--- src/rtl/xor_p_sweep_if.sv ---
// Control bundle for the xor_p_sweep truth-table engine.
// Master requests sweeps; slave reports status and the captured table.
interface xor_p_sweep_if;
  logic        start;
  logic        busy;
  logic        done;
  logic [15:0] table_q;
  logic        pass;
  logic [3:0]  err_idx;

  modport master (
    output start,
    input  busy, done, table_q, pass, err_idx
  );

  modport slave (
    input  start,
    output busy, done, table_q, pass, err_idx
  );
endinterface

--- src/rtl/xor_p_sweep.sv ---
// Exhaustive stimulus/readback sweep for P = W.Y'.Z ^ Y.Z ^ X'.Y.
// Define TT_COMPARE_EN to build in the GOLDEN comparison (pass/err_idx).
module xor_p_sweep #(
  parameter int unsigned SETTLE = 2,
  parameter logic [15:0] GOLDEN = 16'hA684
) (
  input  logic         clk,
  input  logic         rst_n,
  xor_p_sweep_if.slave ctl,
  output logic         W,
  output logic         X,
  output logic         Y,
  output logic         Z,
  input  logic         P
);

  typedef enum logic [1:0] {
    IDLE,
    APPLY,
    DONE
  } state_t;

  localparam logic [7:0] SETTLE_C = 8'(SETTLE);

  state_t      state, state_n;
  logic [3:0]  idx, idx_n;
  logic [7:0]  cnt, cnt_n;
  logic [3:0]  vec, vec_n;
  logic [15:0] tbl, tbl_n;
  logic        busy, busy_n;
  logic        done, done_n;

`ifdef TT_COMPARE_EN
  logic        err, err_n;
  logic        pass, pass_n;
  logic [3:0]  eidx, eidx_n;
`endif

  always_comb begin
    state_n = state;
    idx_n   = idx;
    cnt_n   = cnt;
    vec_n   = vec;
    tbl_n   = tbl;
    busy_n  = 1'b0;
    done_n  = 1'b0;
`ifdef TT_COMPARE_EN
    err_n   = err;
    pass_n  = pass;
    eidx_n  = eidx;
`endif
    unique case (state)
      IDLE: begin
        if (ctl.start) begin
          state_n = APPLY;
          idx_n   = 4'd0;
          cnt_n   = 8'd0;
          vec_n   = 4'd0;
          tbl_n   = 16'h0000;
`ifdef TT_COMPARE_EN
          err_n   = 1'b0;
          pass_n  = 1'b0;
          eidx_n  = 4'd0;
`endif
        end
      end
      APPLY: begin
        busy_n = 1'b1;
        if (cnt != SETTLE_C) begin
          cnt_n = cnt + 8'd1;
        end else begin
          tbl_n[idx] = P;
`ifdef TT_COMPARE_EN
          if ((P != GOLDEN[idx]) && !err) begin
            eidx_n = idx;
            err_n  = 1'b1;
          end
`endif
          // vec tracks idx_n so each vector is held exactly SETTLE+1 cycles
          if (idx == 4'hF) begin
            state_n = DONE;
            vec_n   = 4'd0;
          end else begin
            idx_n = idx + 4'd1;
            vec_n = idx + 4'd1;
            cnt_n = 8'd0;
          end
        end
      end
      DONE: begin
        done_n  = 1'b1;
        vec_n   = 4'd0;
        state_n = IDLE;
`ifdef TT_COMPARE_EN
        pass_n  = ~err;
`endif
      end
      default: state_n = IDLE;
    endcase
  end

  always_ff @(posedge clk) begin
    if (!rst_n) begin
      state <= IDLE;
      idx   <= 4'd0;
      cnt   <= 8'd0;
      vec   <= 4'd0;
      tbl   <= 16'h0000;
      busy  <= 1'b0;
      done  <= 1'b0;
`ifdef TT_COMPARE_EN
      err   <= 1'b0;
      pass  <= 1'b0;
      eidx  <= 4'd0;
`endif
    end else begin
      state <= state_n;
      idx   <= idx_n;
      cnt   <= cnt_n;
      vec   <= vec_n;
      tbl   <= tbl_n;
      busy  <= busy_n;
      done  <= done_n;
`ifdef TT_COMPARE_EN
      err   <= err_n;
      pass  <= pass_n;
      eidx  <= eidx_n;
`endif
    end
  end

  assign {W, X, Y, Z}  = vec;
  assign ctl.busy      = busy;
  assign ctl.done      = done;
  assign ctl.table_q   = tbl;

`ifdef TT_COMPARE_EN
  assign ctl.pass      = pass;
  assign ctl.err_idx   = eidx;
`else
  logic unused_golden;
  assign unused_golden = ^GOLDEN;
  assign ctl.pass      = 1'b0;
  assign ctl.err_idx   = 4'd0;
`endif

endmodule

--- src/flat_wrapper.sv ---
// flat-port wrapper written by rule: the top's interface ports become plain ports
module xor_p_sweep_flat 
#(
  parameter int unsigned SETTLE = 2,
  parameter logic [15:0] GOLDEN = 16'hA684
)
  (clk, rst_n, W, X, Y, Z, P, ctl_start, ctl_busy, ctl_done, ctl_table_q, ctl_pass, ctl_err_idx);
  xor_p_sweep_if ctl_i ();
  input  logic clk;
  input  logic rst_n;
  output logic W;
  output logic X;
  output logic Y;
  output logic Z;
  input  logic P;
  input wire logic [$bits(ctl_i.start)-1:0] ctl_start;
  output wire logic [$bits(ctl_i.busy)-1:0] ctl_busy;
  output wire logic [$bits(ctl_i.done)-1:0] ctl_done;
  output wire logic [$bits(ctl_i.table_q)-1:0] ctl_table_q;
  output wire logic [$bits(ctl_i.pass)-1:0] ctl_pass;
  output wire logic [$bits(ctl_i.err_idx)-1:0] ctl_err_idx;
  assign ctl_i.start = ctl_start;
  assign ctl_busy = ctl_i.busy;
  assign ctl_done = ctl_i.done;
  assign ctl_table_q = ctl_i.table_q;
  assign ctl_pass = ctl_i.pass;
  assign ctl_err_idx = ctl_i.err_idx;
  xor_p_sweep #(.SETTLE(SETTLE), .GOLDEN(GOLDEN)) u_core (.clk(clk), .rst_n(rst_n), .ctl(ctl_i), .W(W), .X(X), .Y(Y), .Z(Z), .P(P));
endmodule
--- config.mk ---
export PLATFORM = asap7
export DESIGN_NAME = xor_p_sweep_flat
export DESIGN_NICKNAME = d
export VERILOG_FILES = /design/src/rtl/xor_p_sweep_if.sv /design/src/rtl/xor_p_sweep.sv /design/src/flat_wrapper.sv
export SDC_FILE = /design/constraint.sdc
export NUM_CORES = 1
export LEC_CHECK = 0
export BUFFER_PORTS_ARGS = -buffer_cell BUFx2_ASAP7_75t_R
export CAP_MARGIN = 20
export CORE_AREA = 1 1 9.4 9.6
export CORNER = BC
export DETAILED_ROUTE_END_ITERATION = 8
export DIE_AREA = 0 0 10.4 10.6
export HOLD_SLACK_MARGIN = 6.0
export MAX_ROUTING_LAYER = M5
export SLEW_MARGIN = 5
export SYNTH_ARGS = -nofsm -noshare
export SYNTH_HDL_FRONTEND = slang
export SYNTH_SLANG_ARGS = --single-unit
--- constraint.sdc ---
# times in ps, capacitances in fF
create_clock -name clk -period 274 [get_ports clk]
set_clock_uncertainty 5 [all_clocks]
set_input_delay 54.8 -clock clk [delete_from_list [all_inputs] [get_ports clk]]
set_output_delay 54.8 -clock clk [all_outputs]
set_load 0.5 [all_outputs]
==> key figures, run 1 <==
Outcome
  • Status: completed

Power and ir drop
  • Tot Pwr: 352.5 uW
  • VDD IR max: 2.210 mV
  • P_leak: 18.61 nW
  • PwrDens: 11,600 mW/mm2

Placement
  • Placer Congestion: 0.5243
  • Placed Cells: 298
  • DP Area: 29.77 um2
  • Post-DP HPWL: 360.3 um
  • Dpl ws: 61.82 ps
  • # port buffers: 25

Worst setup path
  • Crit path top cell by count: OA21x2
  • Worst path slowest cell: DFFHQNx1
  • Arr. time, crit path: 238 ps
  • Startpoint types: flip-flop
  • Worst Path Max Fanout: 11
  • Crit-path cells: INVx2 -> OA21x2 -> OA21x2 -> AND4x1 -> AO32x2
  • CP Capture Type: flip-flop
  • Crit path largest cell delay: 59 ps
  • Critical path type: flip-flop to flip-flop
  • Req. time, crit path: 299 ps

Timing
  • Post-route worst setup slack: 61.32 ps
  • Setup TNS: 0 ps
  • Slew at the pin closest to its max-slew limit: 76.14 ps
  • Final hold slack: 34.33 ps
  • Final Hold Vio Count: 0
  • Period minus WS final: 212.7 ps
  • Slew Viols, Final: 0
  • Slew margin rel.: 76.21%
  • # setup viols final: 0
  • RSZ-0062 raised after global routing: false
  • FMAX: 4.702 GHz
  • Tcrit/Tclk final: 77.62%

Global routing
  • First-pass GRT wire length: 802 um
  • Gr ovfl total: 0
  • Largest net degree at the start of global routing: 34
  • Tot GR Track Use: 7.241%
  • Number of global-route vias before repair: 1,776

Die
  • Die height: 10.60 um
  • Chip width: 10.40 um
  • Initial Util: 39.00%
  • Core Area: 70.06 um2
  • I/O pins: 31
  • Die area: 110.2 um2
  • Core Rows: 31

Clock network
  • CTS Root Buffer Type: BUFx2
  • Hold Buf Count CTS: 0
  • TritonCTS clock tree: done
  • TritonCTS buffer count: 5
  • Clock latency at the later pin of the worst-skew pair: 38 ps
  • Clock sinks: 36
  • Post-cts repair resize count: 0
  • Setup Fix Bufs, Post-CTS: 0
  • Longest Clk Path Bufs: 2
  • Clock transition at path regs: 24 ps
  • H-tree levels: 2

Layout
  • Design area: 30.40 um2
  • Share of post-route cells with drive strength above 1: 30.33%
  • Non-Filler Instances: 306
  • Nets: 247
  • Area Growth Syn to Fin: 11.26%
  • Finished Core Util: 43.39%
  • ANT cells: 0

Synth
  • Post-synth top area share: 38.42%
  • Post-synth top area cell: DFFHQNx1
  • List of most frequent post-synthesis cells: 36 x DFFHQNx1, 30 x INVx1, 18 x NAND2x1
  • Mapped Area: 27.32 um2
  • Most frequent cell after synthesis: DFFHQNx1
  • Most used flip-flop cell after synthesis: DFFHQNx1
  • #FFs+latches synth: 36
  • Cells after synthesis: 222
  • Synth Area per Inst: 0.1231 um2
  • Post-synth ARST share: 0%
  • YS warnings: 1
  • Top cells by area, synth: DFFHQNx1 38%, NAND2x1 5.8%, AND3x1 5.4%, AO21x1 5.1%, INVx1 4.8%
  • Seq/Total Area, Yosys: 38.42%
  • Cell variety after synth: 29

Detailed routing
  • DR vias: 1,936
  • Routed Antenna Nets: 0
  • Initial drt markers: 41
  • Drt pass-1 iters: 2
  • Routed wire per std cell: 1.598 um
  • Drt drc: 0
  • Vias/cell: 6.327
  • Final wirelength: 489 um

Hold path
  • HP Class: flip-flop to flip-flop

Flow run
  • Max-cap violations: 0
-- kinds of logic (layout without fill, tap and decap cells) --
logic type / count (synthesis) / count (layout) / share of synthesized area [%]
buffers and inverters: 50 / 68 / 11.26
xor gates and xnor gates: 3 / 3 / 1.761
AOI/OAI and AO/OA: 55 / 55 / 22.15
DFF: 36 / 36 / 38.42
other: 1 / 5 / 0.1601
and+or+nand+nor: 77 / 77 / 26.25
-- worst paths after layout --
kind,from,to,slack [ps],cells past startpoint
max,u_core.state[0]$_SDFFE_PN0P_,u_core.ctl.table_q[5]$_SDFFE_PN0P_,61,5
min,u_core.cnt[2]$_SDFFE_PN0P_,u_core.cnt[2]$_SDFFE_PN0P_,34,1
max reg2reg,u_core.state[0]$_SDFFE_PN0P_,u_core.ctl.table_q[5]$_SDFFE_PN0P_,61,5
min reg2reg,u_core.cnt[2]$_SDFFE_PN0P_,u_core.cnt[2]$_SDFFE_PN0P_,34,1
-- area by class of cell --
type	instances	area [um2]
timing repair buffer	29	2.172
fill	411	39.66
tap	62	1.808
inverter	31	1.371
tie	5	0.2187
multi-input combinational	135	13.71
sequential	36	10.50
clock buffer	8	0.6269
-- critical path, delay by kind of cell, from the launching register on --
kind            cells  cell delay [ps]
simple gates        1               35
compound gates      3               82
flops               1               59
buf+inv             1               23
-- flip-flops by register name, indices dropped and copies added (netlist names) --
signal	count
u_core.cnt	8
u_core.ctl.busy	1
u_core.ctl.done	1
u_core.ctl.table_q	16
u_core.idx	4
u_core.state	2
u_core.vec	4
-- placed cells by master, fill, tap and decap left out, types with 2 or more instances in the layout --
cell and instances:
DFFHQNx1 36, AO21x1 16, NAND2x1 18, OAI21x1 8, AO32x1 11, NOR2x1 5, AND5x1 2, BUFx2 32
TIELOx1 5, AO32x2 5, OR3x1 7, OA21x2 6, AOI21x1 4, OR2x2 3, OA211x2 4, AND2x2 13
INVx1 30, AND4x1 9, AND3x1 17, XOR2x2 2, BUFx3 4
-- power by group --
group | leakage [nW] | internal, mW | switching (mW)
logic | 12.3 | 0.0165 | 0.0260
clock network | 0.391 | 0.0426 | 0.0656
registers | 5.92 | 0.199 | 0.00298
-- per-layer routing --
metal,GRT usage [%],vias up,wire length (um)
M1,-,799,-
M4,1.524,27,28
M7,-,-,0
M6,-,0,0
M3,10.18,96,224
M5,1.963,0,19
M2,13.54,1014,217
(Power assumes the default switching activity.)
==> run 2, diff against run 1 <==
==> constraint.sdc (replaced) <==
# times in ps, capacitances in fF
create_clock -name clk -period 220 [get_ports clk]
set_clock_uncertainty 5 [all_clocks]
set_input_delay 44 -clock clk [delete_from_list [all_inputs] [get_ports clk]]
set_output_delay 44 -clock clk [all_outputs]
set_load 0.5 [all_outputs]
==> key figures, run 2 (same netlist as run 1, synthesis figures left out) <==
Outcome
  • Status: completed

Layout
  • Area Growth Syn to Fin: 13.55%
  • Area of the multi-input gates: 13.71 um2 (unchanged)
  • Nets: 253 (+2.4%)
  • ANT cells: 0 (unchanged)
  • Sequential Area: 10.50 um2 (unchanged)
  • Most common cell after layout, fill and taps aside: DFFHQNx1
  • Most frequent cells in the layout: 36 x DFFHQNx1, 31 x BUFx2, 30 x INVx1
  • Share of post-route cells with drive strength above 1: 31.73% (+1.4 points)
  • Filler cell count: 373 (-9.2%)
  • Finished Core Util: 44.29% (+0.89 points)
  • Max reg flops: 16 (unchanged)

Clock network
  • Clock transition at path regs: 25 ps (about the same)
  • Clock latency at the later pin of the worst-skew pair: 38 ps (about the same)
  • Hold Buf Count CTS: 0 (unchanged)
  • TritonCTS buffer count: 5 (unchanged)
  • TritonCTS clock tree: done
  • Clock sinks: 36 (unchanged)
  • CTS Root Buffer Type: BUFx2
  • H-tree levels: 2 (unchanged)
  • Longest Clk Path Bufs: 2 (unchanged)
  • Post-cts repair resize count: 0 (unchanged)
  • Setup Fix Bufs, Post-CTS: 0 (unchanged)

Placement
  • # port buffers: 25 (unchanged)
  • Post-DP HPWL: 377.9 um (+4.9%)
  • Placer Congestion: 0.5602 (+6.8%)

Worst setup path
  • Arr. time, crit path: 225 ps (-12 ps)
  • CP top delay family: simple AND/OR/NAND/NOR gates
  • Critical path buffers and inverters: 1 (unchanged)
  • Crit path top cell by count: AND4x1
  • Worst Path Max Fanout: 10 (-1)
  • Crit path largest cell delay: 48 ps (-11 ps)
  • Startpoint types: flip-flop
  • Req. time, crit path: 246 ps (-53 ps)
  • Critical path type: flip-flop to flip-flop
  • CP Capture Type: flip-flop
  • Crit-path cells: AND4x1 -> AND4x1 -> BUFx3 -> AND5x2 -> OR3x1 -> OA211x2
  • Worst path slowest cell: DFFHQNx1

Detailed routing
  • Routed Antenna Nets: 0 (unchanged)
  • Drt pass-1 iters: 4 (+2)
  • Final wirelength: 507 um (+3.7%)
  • Routed wire per std cell: 1.630 um (+2.0%)
  • Vias/cell: 6.344 (+0.27%)
  • Drt drc: 0 (unchanged)
  • DR vias: 1,973 (+1.9%)
  • Initial drt markers: 48 (+17%)

Die
  • Chip width: 10.40 um (unchanged)
  • Core Rows: 31 (unchanged)
  • Initial Util: 39.00% (unchanged)
  • Die height: 10.60 um (unchanged)
  • Core Area: 70.06 um2 (unchanged)
  • I/O pins: 31 (unchanged)
  • Die area: 110.2 um2 (unchanged)

Hold path
  • HP Class: input pin to flip-flop

Timing
  • FMAX: 5.008 GHz (+6.5%)
  • Slew margin rel.: 83.78% (+7.6 points)
  • Period minus WS final: 199.7 ps (-13.00 ps)
  • Slew Viols, Final: 0 (unchanged)
  • Tcrit/Tclk final: 90.76% (+13 points)
  • Slew at the pin closest to its max-slew limit: 51.90 ps (-24.24 ps)
  • Final Hold Vio Count: 0 (unchanged)
  • RSZ-0062 raised after global routing: false
  • Setup TNS: 0 ps (unchanged)
  • # setup viols final: 0 (unchanged)

Power and ir drop
  • Int Power: 338.1 uW (+31%)
  • Combinational share of power: 13.0% (+0.9 points)
  • Sw Pwr: 116.4 uW (+23%)
  • Sw Share: 25.62% (-1.2 points)
  • Power share of the clock group: 32.2% (+1.5 points)
  • Tot Pwr: 454.6 uW (+29%)
  • VDD IR max: 3.308 mV (+50%)
  • PwrDens: 14,650 mW/mm2 (+26%)
  • P_leak: 19.42 nW (+4.3%)
  • Flop pwr share: 54.8% (-2.4 points)

Global routing
  • Gr ovfl total: 0 (unchanged)
  • Largest net degree at the start of global routing: 22 (-35%)
  • First-pass GRT wire length: 823 um (+2.6%)
  • Number of global-route vias before repair: 1,790 (+0.79%)
  • Tot GR Track Use: 7.522% (+0.28 points)

Flow run
  • Max-cap violations: 0 (unchanged)
==> run 2: cell count changes in the layout (fill, tap and decap cells not counted), sizes merged <==
cell | previous run | this run
BUF | 37 | 42
==> run 2: worst paths after layout <==
path	from	end	slack, ps	depth (start not counted)
worst max-delay path	u_core.cnt[4]$_SDFFE_PN0P_	u_core.idx[2]$_SDFFE_PN0P_	20	6
worst min-delay path	P	u_core.ctl.table_q[3]$_SDFFE_PN0P_	33	3
worst max register to register	u_core.cnt[4]$_SDFFE_PN0P_	u_core.idx[2]$_SDFFE_PN0P_	20	6
worst min register to register	u_core.cnt[6]$_SDFFE_PN0P_	u_core.cnt[6]$_SDFFE_PN0P_	35	1
==> run 2: worst register-to-register path, stage delays in order, from the launching register on <==
cell,delay (ps)
DFFHQNx1,48
AND4x1,29
AND4x1,26
BUFx3,21
AND5x2,30
OR3x1,14
OA211x2,20
==> run 2: area by class of cell <==
type	instances	share of cell area, %
clock buffer	7	2.162
inverter	31	4.417
multi-input combinational	135	44.17
sequential	36	33.83
tap	62	5.827
tie	5	0.7049
timing repair buffer	35	8.882
==> run 2: stage by stage <==
stage / setup WS (ps) / hold WS, ps / area [um2] / instances
after CTS: 21.18 / 32.17 / 31.03 / 311
after floorplan: 21.68 / 32.11 / 27.50 / 226
after detailed placement: 19.37 / 34.05 / 30.36 / 304
after global routing: 14.34 / 32.01 / 31.03 / 311
final: 20.33 / 33.27 / 31.03 / 311
after global placement: 21.24 / 33.89 / 30.36 / 304
==> run 2: power groups by stage <==
stage	combinational [mW]	clock [mW]	sequential, mW
2_1_floorplan	0.0566	0	0.259
3_3_place_gp	0.0590	0	0.259
3_5_place_dp	0.0588	0	0.259
4_1_cts	0.0589	0.150	0.249
5_1_grt	0.0619	0.155	0.249
6_report	0.0589	0.147	0.249
==> run 2: routing by layer <==
metal / vias to the layer above / wire length (um) / global-route usage, %
M1: 810 / - / -
M2: 1051 / 215 / 13.32
M3: 86 / 235 / 11.23
M4: 26 / 37 / 1.669
M5: 0 / 18 / 1.925
M6: 0 / 0 / -
M7: - / 0 / -
==> run 3, diff against run 2 <==
--- a/config.mk
+++ b/config.mk
@@ -5,12 +5,12 @@
 export SDC_FILE = /design/constraint.sdc
 export NUM_CORES = 1
 export LEC_CHECK = 0
-export BUFFER_PORTS_ARGS = -buffer_cell BUFx2_ASAP7_75t_R
 export CAP_MARGIN = 20
 export CORE_AREA = 1 1 9.4 9.6
 export CORNER = BC
 export DETAILED_ROUTE_END_ITERATION = 8
 export DIE_AREA = 0 0 10.4 10.6
+export DONT_BUFFER_PORTS = 1
 export HOLD_SLACK_MARGIN = 6.0
 export MAX_ROUTING_LAYER = M5
 export SLEW_MARGIN = 5
==> key figures, run 3 (same netlist as run 1, synthesis figures left out) <==
Global routing
  • Largest net degree at the start of global routing: 21 (-4.5%)
  • Gr ovfl total: 0 (unchanged)
  • Number of global-route vias before repair: 1,694 (-5.4%)
  • First-pass GRT wire length: 823 um (unchanged)
  • Tot GR Track Use: 7.660% (+0.14 points)

Die
  • Initial Util: 39.00% (unchanged)
  • Core Area: 70.06 um2 (unchanged)
  • Die area: 110.2 um2 (unchanged)
  • Chip width: 10.40 um (unchanged)
  • Core Rows: 31 (unchanged)
  • Die height: 10.60 um (unchanged)
  • I/O pins: 31 (unchanged)

Clock network
  • CTS Root Buffer Type: BUFx2
  • Longest Clk Path Bufs: 2 (unchanged)
  • Clock latency at the later pin of the worst-skew pair: 39 ps (about the same)
  • TritonCTS clock tree: done
  • TritonCTS buffer count: 5 (unchanged)
  • Clock sinks: 36 (unchanged)
  • H-tree levels: 2 (unchanged)
  • Clock transition at path regs: 26 ps (+2 ps)

Timing
  • # setup viols final: 0 (unchanged)
  • Period minus WS final: 199.7 ps (+0.05400 ps)
  • Slew margin rel.: 85.15% (+1.4 points)
  • Final Hold Vio Count: 0 (unchanged)
  • Slew Viols, Final: 0 (unchanged)
  • Setup TNS: 0 ps (unchanged)
  • Tcrit/Tclk final: 90.79% (about the same)
  • Slew at the pin closest to its max-slew limit: 47.53 ps (-4.363 ps)
  • RSZ-0062 raised after global routing: false
  • FMAX: 5.007 GHz (about the same)

Worst setup path
  • Worst r2r src: u_core.cnt[4]$_SDFFE_PN0P_
  • Worst Path Max Fanout: 10 (unchanged)
  • Critical path buffers and inverters: 1 (unchanged)
  • CP Capture Type: flip-flop
  • Req. time, crit path: 246 ps (about the same)
  • CP top delay family: simple AND/OR/NAND/NOR gates
  • Startpoint types: flip-flop
  • Cells on worst reg2reg path: 6 (unchanged)
  • Critical path type: flip-flop to flip-flop
  • Worst path slowest cell: DFFHQNx1
  • Reg-to-Reg End: u_core.idx[2]$_SDFFE_PN0P_
  • Crit path top cell by count: AND4x1
  • Arr. time, crit path: 226 ps (about the same)
  • R2R setup slack: 20 ps (about the same)
  • Crit path largest cell delay: 48 ps (about the same)
  • Crit-path cells: AND4x1 -> AND4x1 -> BUFx3 -> AND5x2 -> OR3x1 -> OA211x2

Layout
  • Finished Core Util: 42.21% (-2.1 points)
  • Area of the multi-input gates: 13.71 um2 (unchanged)
  • Nets: 230 (-9.1%)
  • Most common cell after layout, fill and taps aside: DFFHQNx1
  • Max reg flops: 16 (unchanged)
  • Sequential Area: 10.50 um2 (unchanged)
  • Filler cell count: 369 (-1.1%)
  • Most frequent cells in the layout: 36 x DFFHQNx1, 30 x INVx1, 18 x NAND2x1
  • Share of post-route cells with drive strength above 1: 25.11% (-6.6 points)
  • ANT cells: 0 (unchanged)
  • Design area: 29.57 um2 (-4.7%)
  • Area Growth Syn to Fin: 8.217%

Power and ir drop
  • P_leak: 18.11 nW (-6.8%)
  • Tot Pwr: 491.1 uW (+8.0%)
  • VDD IR max: 2.671 mV (-19%)
  • PwrDens: 16,610 mW/mm2 (+13%)

Outcome
  • Status: completed

Detailed routing
  • Final wirelength: 513 um (+1.2%)
  • Vias/cell: 6.401 (+0.90%)
  • Drt drc: 0 (unchanged)
  • Routed wire per std cell: 1.775 um (+8.9%)
  • WL M3: 230 um (-2.1%)
  • Routed Antenna Nets: 0 (unchanged)
  • Wl on M2: 204 um (-5.1%)
  • M4 WL: 48 um (+30%)
  • Drt pass-1 iters: 3 (-1)
  • Initial drt markers: 47 (-2.1%)
  • DR vias: 1,850 (-6.2%)

Placement
  • DP Area: 28.47 um2 (-6.2%)
  • Placer Congestion: 0.5610 (+0.14%)
  • Post-DP HPWL: 369.6 um (-2.2%)
  • # port buffers: 0 (-100%)

Hold path
  • Hold path startpoint: rst_n
  • Hold depth: 2 (-1)
  • Worst hold endpoint: u_core.vec[3]$_SDFFE_PN0P_
  • HP Class: input pin to flip-flop

Flow run
  • Max-cap violations: 0 (unchanged)
[run 3: layout make-up]
class / count / area share, %
Tap cell: 62 / 6.114
Timing Repair Buffer: 12 / 3.452
Multi-Input combinational cell: 135 / 46.35
Clock buffer: 8 / 3.205
Sequential cell: 36 / 35.50
Inverter: 31 / 4.635
Tie cell: 5 / 0.7396
[run 3: report_power, final]
group / internal (mW) / total (mW) / switching [mW]
logic: 0.0218 / 0.0544 / 0.0326
clock network: 0.103 / 0.187 / 0.0846
registers: 0.248 / 0.249 / 0.00171
total: 0.372 / 0.491 / 0.119
[run 3: stage by stage]
stage	setup WS [ps]	std cells	hold WS [ps]
2_1_floorplan	21.68	226	32.11
3_3_place_gp	20.94	279	33.49
3_5_place_dp	19.73	279	34.65
4_1_cts	20.94	289	6.414
5_1_grt	14.28	289	6.757
6_report	20.27	289	9.163
[run 3: worst max path at each step]
stage,from,endpoint,slack (ps),depth (start not counted)
3_3_place_gp,u_core.cnt[4]$_SDFFE_PN0P_,u_core.idx[2]$_SDFFE_PN0P_,21,6
5_1_grt,u_core.cnt[4]$_SDFFE_PN0P_,u_core.idx[2]$_SDFFE_PN0P_,14,6
4_1_cts,u_core.cnt[4]$_SDFFE_PN0P_,u_core.idx[2]$_SDFFE_PN0P_,21,6
2_1_floorplan,u_core.cnt[4]$_SDFFE_PN0P_,u_core.ctl.table_q[1]$_SDFFE_PN0P_,22,6
3_5_place_dp,u_core.cnt[4]$_SDFFE_PN0P_,u_core.idx[2]$_SDFFE_PN0P_,20,6
6_report,u_core.cnt[4]$_SDFFE_PN0P_,u_core.idx[2]$_SDFFE_PN0P_,20,6
[run 3: layer usage]
metal  part of all wire, %  GRT usage, %
M2                      40         13.09
M3                      45         10.89
M5                     5.7         2.386
M4                     9.4         2.504
M6                       0             -
M7                       0             -
[run 3: what timing repair did]
item                      4_1_cts  5_1_grt
setup buffers                   0        0
hold endpoints to repair       21        0
resized for setup               0        0
hold buffers                    2        0
